<file path="src/rtl/if_fetch_unit.sv">
// Instruction-fetch stage: owns the PC, talks to a req/ack instruction memory and
// feeds IF/ID, with a one-entry skid buffer to survive hazard stalls.
module if_fetch_unit #(
    parameter logic [31:0] RESET_PC = 32'h0000_0000,
    parameter logic [31:0] NOP_INST = 32'h0000_0000
) (
    input  logic        clk_i,
    input  logic        rst_i,
    input  logic        hd_i,
    input  logic        branch_i,
    input  logic [31:0] branch_addr_i,
    input  logic        jump_i,
    input  logic [25:0] jump_addr_i,
    output logic        imem_req_o,
    output logic [31:0] imem_addr_o,
    input  logic        imem_ack_i,
    input  logic [31:0] imem_data_i,
    output logic [31:0] inst_addr_o,
    output logic [31:0] inst_o,
    output logic        valid_o,
    output logic        flush_o
);

    typedef enum logic [1:0] {
        ST_FETCH,
        ST_DRAIN,
        ST_HOLD
    } state_t;

    state_t      state_q;
    state_t      state_d;
    logic [31:0] pc_p0;
    logic [31:0] pc_d;
    logic [31:0] pc_plus4;
    logic        pend_p1;
    logic [31:0] req_addr_p1;
    logic [31:0] skid_inst_p1;
    logic [31:0] skid_addr_p1;

    logic        redirect;
    logic [31:0] redirect_pc;
    logic        ack_v;
    logic        load_out;
    logic        load_skid;
    logic        pop_skid;
    logic        bubble;

    assign pc_plus4    = pc_p0 + 32'd4;
    assign redirect    = branch_i | jump_i;
    assign redirect_pc = branch_i ? (branch_addr_i & ~32'h3)
                                  : {pc_plus4[31:28], jump_addr_i, 2'b00};
    // An ack only counts against a request we are actually driving.
    assign ack_v       = imem_ack_i & imem_req_o;

    always_comb begin
        imem_req_o  = 1'b0;
        imem_addr_o = pc_p0;
        case (state_q)
            ST_FETCH: imem_req_o = pend_p1 | ~hd_i;
            ST_DRAIN: begin
                imem_req_o  = 1'b1;
                imem_addr_o = req_addr_p1;
            end
            default: imem_req_o = 1'b0;
        endcase
        if (rst_i) begin
            imem_req_o = 1'b0;
        end
    end

    always_comb begin
        state_d   = state_q;
        pc_d      = pc_p0;
        load_out  = 1'b0;
        load_skid = 1'b0;
        pop_skid  = 1'b0;
        bubble    = 1'b0;
        if (redirect) begin
            pc_d    = redirect_pc;
            bubble  = 1'b1;
            state_d = (imem_req_o && !ack_v) ? ST_DRAIN : ST_FETCH;
        end else begin
            case (state_q)
                ST_FETCH: begin
                    if (ack_v) begin
                        pc_d = pc_plus4;
                        if (hd_i) begin
                            load_skid = 1'b1;
                            state_d   = ST_HOLD;
                        end else begin
                            load_out = 1'b1;
                        end
                    end else if (!hd_i) begin
                        bubble = 1'b1;
                    end
                end
                ST_HOLD: begin
                    if (!hd_i) begin
                        pop_skid = 1'b1;
                        state_d  = ST_FETCH;
                    end
                end
                ST_DRAIN: begin
                    if (ack_v) begin
                        state_d = ST_FETCH;
                    end
                end
                default: state_d = ST_FETCH;
            endcase
        end
    end

    // Control and IF/ID-facing registers
    always_ff @(posedge clk_i or posedge rst_i) begin
        if (rst_i) begin
            state_q     <= ST_FETCH;
            pc_p0       <= RESET_PC;
            pend_p1     <= 1'b0;
            inst_o      <= NOP_INST;
            inst_addr_o <= 32'h0;
            valid_o     <= 1'b0;
            flush_o     <= 1'b0;
        end else begin
            state_q <= state_d;
            pc_p0   <= pc_d;
            pend_p1 <= imem_req_o & ~ack_v;
            flush_o <= redirect;
            if (load_out) begin
                inst_o      <= imem_data_i;
                inst_addr_o <= pc_plus4;
                valid_o     <= 1'b1;
            end else if (pop_skid) begin
                inst_o      <= skid_inst_p1;
                inst_addr_o <= skid_addr_p1;
                valid_o     <= 1'b1;
            end else if (bubble) begin
                inst_o  <= NOP_INST;
                valid_o <= 1'b0;
            end
        end
    end

    // Datapath-only registers; their contents are qualified by state_q
    always_ff @(posedge clk_i) begin
        if (imem_req_o) begin
            req_addr_p1 <= imem_addr_o;
        end
        if (load_skid) begin
            skid_inst_p1 <= imem_data_i;
            skid_addr_p1 <= pc_plus4;
        end
    end

endmodule
</file>
<file path="config.mk">
export PLATFORM = ihp-sg13g2
export DESIGN_NAME = if_fetch_unit
export DESIGN_NICKNAME = d
export VERILOG_FILES = /design/src/rtl/if_fetch_unit.sv
export SDC_FILE = /design/constraint.sdc
export NUM_CORES = 1
export LEC_CHECK = 0
export BUFFER_PORTS_ARGS = -buffer_cell sg13g2_buf_2
export CORE_MARGIN = 20
export CORE_UTILIZATION = 51
export DETAILED_ROUTE_END_ITERATION = 7
export MAX_ROUTING_LAYER = Metal4
export PLACE_DENSITY = 0.77
export SYNTH_ARGS = -nofsm -noshare
export SYNTH_HDL_FRONTEND = slang
export SYNTH_SLANG_ARGS = --single-unit
</file>
<file path="constraint.sdc">
create_clock -name clk_i -period 1.9 [get_ports clk_i]
set_clock_uncertainty 0.1 [all_clocks]
set_input_delay 0 -clock clk_i [delete_from_list [all_inputs] [get_ports clk_i]]
set_output_delay 0 -clock clk_i [all_outputs]
set_load 0.02 [all_outputs]
</file>
==> results of run 1 <==
==> layer usage <==
| layer | wire length (um) | part of all wire (%) |
|---|---|---|
| Metal5 | 0 | 0 |
| Metal4 | 1560 | 3.9 |
| Metal3 | 18300 | 46 |
| Metal2 | 20300 | 51 |
==> layout make-up <==
cell class	instances	share of cell area, %
Sequential cell	191	41.2
Multi-Input combinational cell	622	30.1
Timing Repair Buffer	400	18.4
Clock buffer	49	6.63
Tie cell	96	3.07
Inverter	23	0.560
Clock inverter	1	0.0240
==> power groups by stage <==
stage	clock, mW	combinational [mW]	sequential [mW]
after floorplan	0	0.900	6.70
after global placement	0	1.46	6.68
after detailed placement	0	1.49	6.70
after CTS	3.76	1.64	6.66
after global routing	3.94	1.80	6.71
final	3.75	1.65	6.66
==> timing repair <==
| item | in CTS | in global routing |
|---|---|---|
| gates resized for setup | 0 | 3 |
| setup endpoints to repair | 0 | 9 |
| setup buffers | 0 | 1 |
| hold buffers | 95 | 0 |
| endpoints found under the hold margin | 115 | 0 |
==> cells in the final DEF (no fill, tap or decap), drive strengths merged <==
cell / netlist / routed
or4: 5 / 5
nor4: 4 / 4
dlygate4sd3: 0 / 95
xor2: 7 / 7
inv: 23 / 24
or2: 13 / 13
buf: 94 / 354
a22oi: 46 / 46
nor2: 23 / 23
and4: 6 / 6
nand4: 15 / 15
dfrbpq: 191 / 191
xnor2: 26 / 26
a21o: 3 / 3
and2: 19 / 19
nor3: 14 / 14
nor2b: 26 / 26
tiehi: 1 / 94
tielo: 1 / 2
a21oi: 27 / 27
nand3: 19 / 19
nand2: 113 / 113
and3: 6 / 6
a221oi: 30 / 30
o21ai: 112 / 112
mux2: 95 / 95
nand2b: 11 / 11
or3: 2 / 2
==> per-stage QoR <==
step	std cells	worst slack, ps	hold slack (ps)	util (%)
2_1_floorplan	1026	538	-35.7	-
3_3_place_gp	1236	304	67.1	60.2
3_5_place_dp	1236	250	67.7	60.2
4_1_cts	1381	25.3	39.4	69.6
5_1_grt	1382	10.9	54.9	69.6
6_report	1382	93.8	68.8	69.6
==> sequential cells by signal, summed over array words and instances, names as in the netlist <==
register,count
inst_o,32
pc_p0,30
skid_inst_p1,32
state_q,2
req_addr_p1,32
pend_p1,1
flush_o,1
skid_addr_p1,30
inst_addr_o,30
valid_o,1
==> cell families (layout without fill, tap and decap cells) <==
group | count (synthesis) | count (layout)
compound gates | 218 | 218
xor+xnor | 33 | 33
buf+inv | 117 | 473
flops | 191 | 191
mux | 95 | 95
other cells | 2 | 96
simple gates | 276 | 276
==> critical path, cell delays in order <==
cell           delay (ps)
dlygate4sd3_1         360
buf_2                  80
buf_1                 180
inv_1                 190
nor2_1                360
a22oi_1               140
dlygate4sd3_1         440
a21o_1                120
a22oi_1                70
==> worst max-delay path by stage <==
stage                          start               end  slack [ps]  depth (start not counted)
after detailed placement    pc_p0[3]         pc_p0[21]         250                          5
after CTS                 state_q[1]          pc_p0[5]          30                          7
after floorplan             pc_p0[3]  skid_addr_p1[27]         540                          9
final                         jump_i         pc_p0[17]          90                          9
after global placement      pc_p0[3]         pc_p0[30]         300                          6
after global routing          jump_i         pc_p0[17]          10                          9
==> flow_metrics.env, run 1 <==
export IMPL_status="complete, but fails checks"
export IMPL_failed_checks="max-fanout violations"
export IMPL_wire_length_of_the_first_global_routing_pass_mm=61.5
export IMPL_layout_cell_share_with_drive_strength_beyond_1_pct=18.5
export IMPL_cts_buffers=49
export IMPL_total_power_mw=12.1
export IMPL_io_buffer_count=190
export IMPL_tritoncts="built"
export IMPL_synth_simple_gate_area_share_pct=13.9
export IMPL_post_synth_instance_area_um2=17200
export IMPL_ys_ff_latch=191
export IMPL_wl_per_cell_um=29.1
export IMPL_top_usage_layer="Metal2"
export IMPL_critPathArrivalTime_ps=1950
export IMPL_antennaDiodeCount=0
export IMPL_use_metal4_pct=0.340
export IMPL_max_vdd_ir_drop_uv=15700
export IMPL_synth_comb_area_leader="simple AND/OR/NAND/NOR gates"
export IMPL_worst_slew_margin_rel_pct=82.8
export IMPL_crit_path_start_kind="primary input"
export IMPL_cts_root_buffer="buf_8"
export IMPL_synth_yosys_warnings=1
export IMPL_fp_dieArea_um2=50000
export IMPL_final_setup_tns_ps=0
export IMPL_detailed_place_area_um2=19600
export IMPL_worstReg2RegStart="state_q[1]"
export IMPL_p_sw_share_pct=19.6
export IMPL_most_common_flop_cell_mapped_by_yosys="dfrbpq_1"
export IMPL_most_instantiated_cells_after_synthesis="dfrbpq_1, nand2_1, o21ai_1"
export IMPL_synth_xor_area_share_pct=2.79
export IMPL_powerDensity_nw_per_um2=532
export IMPL_path_clk_slew_ps=30
export IMPL_worst_min_delay_path_class="primary input to flop"
export IMPL_groute_layer_metal3_usage_pct=16.9
export IMPL_viasPerCell=6.07
export IMPL_final_net_count=1479
export IMPL_yosysTopAreaCellShare_pct=54.5
export IMPL_unrepaired_setup_endpoints_after_global_routing="no"
export IMPL_vias=8386
export IMPL_worstRegToRegCells=8
export IMPL_gp_congestion=0.736
export IMPL_internal_power_mw=9.69
export IMPL_max_slew_worst_pin_slew_ps=431
export IMPL_yosys_cell_types_count=31
export IMPL_r2r_end="pc_p0[12]"
export IMPL_route_antenna_remaining_nets=0
export IMPL_syn_mean_instance_area_um2=18.4
export IMPL_cp_required_ps=2040
export IMPL_cts_sink_count=191
export IMPL_reg2reg_slack_ps=110
export IMPL_initial_core_util_pct=52.7
export IMPL_clock_latency_on_the_worst_skew_pair_ps=370
export IMPL_max_clock_freq_mhz=554
export IMPL_floorplan_io_pins=195
export IMPL_chipWidth_um=224
export IMPL_nFillCells=1421
export IMPL_grt_pass1_vias=8639
export IMPL_multi_input_comb_area_um2=6830
export IMPL_min_period_ps=1810
export IMPL_route_final_wire_length_mm=40.2
export IMPL_critical_hold_path_startpoint="imem_ack_i"
export IMPL_well_tap_count=0
export IMPL_drv_cap=0
export IMPL_synthTopCellsByArea="dfrbpq_1, mux2_1, o21ai_1"
export IMPL_combPwrFrac_pct=13.7
export IMPL_synth_compound_gate_area_share_pct=13.0
export IMPL_grt_start_max_net_pins=17
export IMPL_critPathCaptureType="flop"
export IMPL_core_area_um2=32600
export IMPL_drt_drc_violations_left=0
export IMPL_synth_seq_area_share_pct=54.5
export IMPL_drt_pre_antenna_iters=5
export IMPL_crit_path_max_fanout=8
export IMPL_gr_total_overflow=0
export IMPL_die_height_um=224
export IMPL_postLayoutCellArea_um2=22700
export IMPL_seq_power_share_pct=55.2
export IMPL_clock_tree_htree_level_count=5
export IMPL_synth_top_cell_by_area="dfrbpq_1"
export IMPL_timing_max_transition_violations_final=0
export IMPL_p_clk_share_pct=31.1
export IMPL_grtUsagemetal2_pct=25.9
export IMPL_power_static_leakage_nw=811
export IMPL_max_fanout_violation_count=1
export IMPL_area_growth_syn_to_layout_pct=32.1
export IMPL_setup_violations_final=0
export IMPL_timing_hold_worst_path_depth=3
export IMPL_layout_area_seq_um2=9360
export IMPL_max_clock_path_buffers=3
export IMPL_min_to="pend_p1"
export IMPL_grt_antenna_before_repair=0
export IMPL_synthMuxAreaShare_pct=10.0
export IMPL_most_common_cell_in_the_netlist="dfrbpq_1"
export IMPL_grt_util_all_layers_pct=14.6
export IMPL_finalHoldViolCount=0
export IMPL_first_iter_violations=512
export IMPL_min_period_over_period_pct=95.1
export IMPL_netlist_instances=932
export IMPL_dpl_hpwl_mm=29.6
export IMPL_p_switching_mw=2.37
export IMPL_std_cell_rows=47
export IMPL_timing_worst_setup_path_type="primary input to flop"
Note: power is estimated with default switching activity, not from simulation.
==> inputs of run 2 (changes only) <==
--- a/config.mk
+++ b/config.mk
@@ -5,7 +5,8 @@
 export SDC_FILE = /design/constraint.sdc
 export NUM_CORES = 1
 export LEC_CHECK = 0
-export BUFFER_PORTS_ARGS = -buffer_cell sg13g2_buf_2
+export BUFFER_PORTS_ARGS = -buffer_cell sg13g2_buf_1
+export CORE_ASPECT_RATIO = 1.1
 export CORE_MARGIN = 20
 export CORE_UTILIZATION = 51
 export DETAILED_ROUTE_END_ITERATION = 7
==> run 2 against run 1 <==
Clock power is essentially flat. Via count grew 0.99%. Power shrank 0.66%. The run still ends with max-fanout violations unresolved. Final cell count grew 0.29%. Largest power group unchanged. Wire length shrank 1.7%. Combinational power shrank 4%. Sequential share of layout area grew 0.38 points. Cell area shrank 0.91%.
==> flow_metrics.env, run 2 (same netlist as run 1, synthesis figures left out) <==
export IMPL_status="complete, but fails checks"
export IMPL_failed_checks="max-fanout violations"
export IMPL_floorplan_io_pins=195
export IMPL_p_switching_mw=2.35
export IMPL_grt_pass1_vias=8668
export IMPL_die_height_um=233
export IMPL_route_antenna_remaining_nets=0
export IMPL_worst_slew_margin_rel_pct=83.4
export IMPL_path_clk_slew_ps=30
export IMPL_final_net_count=1483
export IMPL_total_power_mw=12.0
export IMPL_area_growth_syn_to_layout_pct=30.8
export IMPL_mostFrequentLayoutCells="buf_1, dfrbpq_1, nand2_1"
export IMPL_critPathArrivalTime_ps=1950
export IMPL_max_fanout_violation_count=1
export IMPL_first_iter_violations=493
export IMPL_wire_length_of_the_first_global_routing_pass_mm=60.7
export IMPL_dpl_hpwl_mm=28.9
export IMPL_timing_max_transition_violations_final=0
export IMPL_cts_buffers=49
export IMPL_p_sw_share_pct=19.6
export IMPL_clock_latency_on_the_worst_skew_pair_ps=380
export IMPL_dpl_worst_slack_ps=293
export IMPL_internal_power_mw=9.63
export IMPL_power_static_leakage_nw=840
export IMPL_cp_required_ps=2040
export IMPL_route_final_wire_length_mm=39.5
export IMPL_reg_largest_list="inst_o: 32 flops, req_addr_p1: 32 flops, skid_inst_p1: 32 flops"
export IMPL_max_clock_freq_mhz=554
export IMPL_wl_per_cell_um=28.5
export IMPL_tritoncts="built"
export IMPL_drt_drc_violations_left=0
export IMPL_drv_cap=0
export IMPL_crit_path_start_kind="primary input"
export IMPL_grt_util_all_layers_pct=14.5
export IMPL_worst_min_delay_path_class="primary input to flop"
export IMPL_core_area_um2=33000
export IMPL_drt_pre_antenna_iters=5
export IMPL_groute_layer_metal3_usage_pct=16.5
export IMPL_timing_hold_worst_path_depth=4
export IMPL_most_common_library_cell_in_the_layout_ignoring_fill_and_taps="buf_1"
export IMPL_grt_antenna_before_repair=0
export IMPL_viasPerCell=6.11
export IMPL_cts_root_buffer="buf_8"
export IMPL_clock_tree_htree_level_count=5
export IMPL_use_metal4_pct=0.157
export IMPL_critPathCaptureType="flop"
export IMPL_well_tap_count=0
export IMPL_grt_start_max_net_pins=17
export IMPL_critical_path_cell_chain="dlygate4sd3_1, buf_1, nand2b_1, and3_2, nor2_1, buf_1, a221oi_1, dlygate4sd3_1, a21oi_1"
export IMPL_layout_cell_share_with_drive_strength_beyond_1_pct=5.41
export IMPL_crit_path_max_fanout=8
export IMPL_cts_sink_count=191
export IMPL_io_buffer_count=190
export IMPL_fp_dieArea_um2=50000
export IMPL_fin_ws_ps=94.1
export IMPL_gp_congestion=0.717
export IMPL_timing_critical_path_slowest_stage_cell="dlygate4sd3_1"
export IMPL_r2r_end="pc_p0[6]"
export IMPL_seq_power_share_pct=55.6
export IMPL_combPwrFrac_pct=13.2
export IMPL_worstReg2RegStart="pend_p1"
export IMPL_postCtsSetupRepairBufs=0
export IMPL_min_to="state_q[0]"
export IMPL_unrepaired_setup_endpoints_after_global_routing="no"
export IMPL_min_period_over_period_pct=95.0
export IMPL_reg2reg_slack_ps=100
export IMPL_setup_violations_final=0
export IMPL_timing_worst_setup_path_type="primary input to flop"
export IMPL_grtUsagemetal2_pct=26.3
export IMPL_finalHoldViolCount=0
export IMPL_worstRegToRegCells=7
export IMPL_vias=8469
export IMPL_antennaDiodeCount=0
export IMPL_max_vdd_ir_drop_uv=7960
export IMPL_initial_core_util_pct=52.0
export IMPL_gr_total_overflow=0
export IMPL_max_slew_worst_pin_slew_ps=416
export IMPL_std_cell_rows=50
export IMPL_p_clk_share_pct=31.2
export IMPL_critical_hold_path_startpoint="branch_i"
export IMPL_min_period_ps=1810
export IMPL_chipWidth_um=215
export IMPL_final_setup_tns_ps=0
export IMPL_powerDensity_nw_per_um2=533
export IMPL_nFillCells=1472
export IMPL_top_usage_layer="Metal2"
export IMPL_crit_path_max_incr_delay_ps=420
export IMPL_max_clock_path_buffers=3
==> run 2: changes by cell type in the layout (fill, tap and decap cells not counted), sizes merged <==
cell,delta
dlygate4sd3,-1
buf,+5
==> run 2: power groups by stage <==
stage	registers, mW	logic, mW	clock network [mW]
finish	6.66	1.58	3.74
global route	6.71	1.75	3.94
CTS	6.65	1.58	3.76
detailed placement	6.69	1.41	0
global placement	6.67	1.39	0
floorplan	6.70	0.900	0
==> run 2: cell type report <==
class | instances | area [um^2] | area share (%)
clock buffers | 49 | 1500 | 6.69
clock inverters | 1 | 5.44 | 0.0242
inverters | 23 | 127 | 0.565
multi-input cells | 622 | 6830 | 30.4
flip-flops and latches | 191 | 9360 | 41.6
tie cells | 96 | 697 | 3.10
repair buffers | 404 | 3960 | 17.6
==> run 2: worst max-delay path by stage <==
stage	endpoint	depth (start not counted)	from
after floorplan	skid_addr_p1[27]	9	pc_p0[3]
after global placement	skid_addr_p1[23]	6	pc_p0[3]
after detailed placement	pc_p0[20]	7	pc_p0[3]
after CTS	pc_p0[7]	7	state_q[1]
after global routing	pc_p0[6]	9	hd_i
final	pc_p0[6]	9	hd_i
==> run 2: what timing repair did <==
| action | 4_1_cts | 5_1_grt |
|---|---|---|
| endpoints found under the setup margin | 0 | 4 |
| resized for setup | 0 | 4 |
| hold endpoints to repair | 111 | 0 |
| hold buffers | 94 | 0 |
==> run 2: through the flow <==
stage | cell area [um^2] | instances | utilization [%] | hold slack [ps]
3_5_place_dp | 19400 | 1242 | 58.8 | 61.9
4_1_cts | 22500 | 1386 | 68.0 | 4.01
6_report | 22500 | 1386 | 68.1 | 50.0
5_1_grt | 22500 | 1386 | 68.1 | 34.2
2_1_floorplan | 17900 | 1026 | - | -35.7
3_3_place_gp | 19400 | 1242 | 58.8 | 63.4
==> run 2: critical path, delay by kind of cell <==
| kind | cells | cell delay [ps] |
|---|---|---|
| buf+inv | 4 | 1180 |
| simple gates | 3 | 620 |
| compound gates | 2 | 140 |
==> run 2: per-layer routing <==
metal | share of wire [%] | wire [um]
Metal2 | 51 | 20300
Metal3 | 45 | 17700
Metal4 | 3.8 | 1500
Metal5 | 0 | 0
==> inputs of run 3 (changes only) <==
==> constraint.sdc (replaced) <==
create_clock -name clk_i -period 1.9 [get_ports clk_i]
set_clock_uncertainty 0.1 [all_clocks]
set_input_delay 0.095 -clock clk_i [delete_from_list [all_inputs] [get_ports clk_i]]
set_output_delay 0.095 -clock clk_i [all_outputs]
set_load 0.02 [all_outputs]
==> run 3 against run 2 <==
The run still ends with max-fanout violations unresolved. Global-route usage grew 0.086 points. Non-clock buffer count grew 12. Clock-buffer cell count is the same. Sequential power is essentially flat. Clock power is essentially flat. Worst setup slack lost 21 ps. Register-to-register slack gained 20 ps. Largest cell class unchanged. Largest power group unchanged.
==> flow_metrics.env, run 3 (same netlist as run 1, synthesis figures left out) <==
export IMPL_status="complete, but fails checks"
export IMPL_failed_checks="max-fanout violations"
export IMPL_die_height_um=233
export IMPL_well_tap_count=0
export IMPL_worst_min_delay_path_class="primary input to flop"
export IMPL_use_metal4_pct=0.349
export IMPL_critical_hold_path_startpoint="branch_addr_i[16]"
export IMPL_wire_length_of_the_first_global_routing_pass_mm=61.1
export IMPL_p_sw_share_pct=19.7
export IMPL_drt_pre_antenna_iters=5
export IMPL_timing_max_transition_violations_final=0
export IMPL_critPathArrivalTime_ps=1980
export IMPL_fp_dieArea_um2=50000
export IMPL_finalHoldViolCount=0
export IMPL_floorplan_io_pins=195
export IMPL_cts_sink_count=191
export IMPL_timing_critical_path_slowest_stage_cell="dlygate4sd3_1"
export IMPL_groute_layer_metal3_usage_pct=16.6
export IMPL_grt_antenna_before_repair=0
export IMPL_std_cell_rows=50
export IMPL_r2r_end="pc_p0[14]"
export IMPL_max_fanout_violation_count=1
export IMPL_hold_worst_slack_ps=36.9
export IMPL_critical_path_cell_chain="dlygate4sd3_1, buf_1, nor2_2, buf_1, nand4_1, buf_1, buf_1, or3_1, nand4_1, dlygate4sd3_1"
export IMPL_route_final_wire_length_mm=39.9
export IMPL_crit_path_max_fanout=7
export IMPL_critical_path_end="pc_p0[23]"
export IMPL_worst_slew_margin_rel_pct=84.2
export IMPL_min_period_over_period_pct=96.2
export IMPL_top_usage_layer="Metal2"
export IMPL_wl_per_cell_um=28.5
export IMPL_drv_cap=0
export IMPL_cpMostUsedCell="buf_1"
export IMPL_p_clk_share_pct=31.2
export IMPL_drt_drc_violations_left=0
export IMPL_grtUsagemetal2_pct=26.2
export IMPL_initial_core_util_pct=52.0
export IMPL_placed_cells_incl_taps=1247
export IMPL_min_period_ps=1830
export IMPL_gr_total_overflow=0
export IMPL_final_core_util_pct=68.1
export IMPL_reg2reg_slack_ps=120
export IMPL_worstReg2RegStart="state_q[1]"
export IMPL_critPathCaptureType="flop"
export IMPL_finish_cell_count_without_fillers=1398
export IMPL_io_buffer_count=190
export IMPL_path_clk_slew_ps=30
export IMPL_clock_tree_htree_level_count=5
export IMPL_cp_required_ps=2060
export IMPL_final_setup_tns_ps=0
export IMPL_power_static_leakage_nw=847
export IMPL_timing_worst_setup_path_type="primary input to flop"
export IMPL_cts_buffers=49
export IMPL_max_vdd_ir_drop_uv=9030
export IMPL_seq_power_share_pct=55.6
export IMPL_vias=8572
export IMPL_p_switching_mw=2.36
export IMPL_most_common_library_cell_in_the_layout_ignoring_fill_and_taps="buf_1"
export IMPL_first_iter_violations=550
export IMPL_viasPerCell=6.13
export IMPL_cp_startpoint="jump_i"
export IMPL_clock_latency_on_the_worst_skew_pair_ps=370
export IMPL_reg_largest_list="inst_o: 32 flops, req_addr_p1: 32 flops, skid_inst_p1: 32 flops"
export IMPL_combPwrFrac_pct=13.2
export IMPL_grt_util_all_layers_pct=14.6
export IMPL_unrepaired_setup_endpoints_after_global_routing="no"
export IMPL_grt_start_max_net_pins=17
export IMPL_gp_congestion=0.720
export IMPL_grt_pass1_vias=8728
export IMPL_internal_power_mw=9.62
export IMPL_max_clock_freq_mhz=547
export IMPL_cts_root_buffer="buf_8"
export IMPL_mostFrequentLayoutCells="buf_1, dfrbpq_1, nand2_1"
export IMPL_max_clock_path_buffers=3
export IMPL_powerDensity_nw_per_um2=533
export IMPL_layout_cell_share_with_drive_strength_beyond_1_pct=5.01
export IMPL_crit_path_start_kind="primary input"
export IMPL_antennaDiodeCount=0
export IMPL_final_net_count=1495
export IMPL_route_antenna_remaining_nets=0
export IMPL_worstRegToRegCells=8
export IMPL_setup_violations_final=0
export IMPL_chipWidth_um=215
export IMPL_core_area_um2=33000
export IMPL_crit_path_max_incr_delay_ps=370
export IMPL_area_growth_syn_to_layout_pct=30.8
export IMPL_max_slew_worst_pin_slew_ps=397
export IMPL_tritoncts="built"
export IMPL_dpl_hpwl_mm=29.2
[run 3: layer usage]
| metal | vias up | wire, um |
|---|---|---|
| Metal5 | - | 0 |
| Metal4 | 0 | 1750 |
| Metal3 | 272 | 17900 |
| Metal2 | 4036 | 20300 |
| Metal1 | 4264 | - |
[run 3: cell type report]
class,count,area (um^2)
sequential,191,9360
inverter,23,127
clock inverter,1,5.44
multi-input combinational,622,6830
fill,1428,10500
clock buffer,49,1500
timing repair buffer,416,3960
tie,96,697
[run 3: power by group through the flow]
stage | registers [mW] | logic, mW | clock network [mW]
2_1_floorplan | 6.70 | 0.900 | 0
3_3_place_gp | 6.68 | 1.37 | 0
3_5_place_dp | 6.70 | 1.40 | 0
4_1_cts | 6.66 | 1.57 | 3.77
5_1_grt | 6.72 | 1.74 | 3.95
6_report | 6.66 | 1.58 | 3.74
[run 3: critical path, delay by kind of cell]
kind | cells | cell delay (ps)
simple gates | 4 | 530
buf+inv | 6 | 1350
[run 3: worst min-delay path by stage]
stage / endpoint / cells after the start
final: pc_p0[16] / 4
after global routing: pc_p0[16] / 4
after CTS: pc_p0[16] / 4
after detailed placement: pend_p1 / 2
after global placement: pend_p1 / 2
after floorplan: pend_p1 / 1
[run 3: per-stage QoR]
stage	power [mW]	worst slack, ps	cell area (um^2)
2_1_floorplan	7.60	538	17900
3_3_place_gp	8.05	212	19400
3_5_place_dp	8.10	144	19400
4_1_cts	12.0	35.3	22400
5_1_grt	12.4	14.7	22500
6_report	12.0	73.1	22500
[run 3: repair_timing]
item / CTS / global route
setup buffers: 0 / 7
hold buffers: 94 / 0
setup endpoints to repair: 0 / 8
endpoints found under the hold margin: 100 / 0
gates resized for setup: 0 / 4
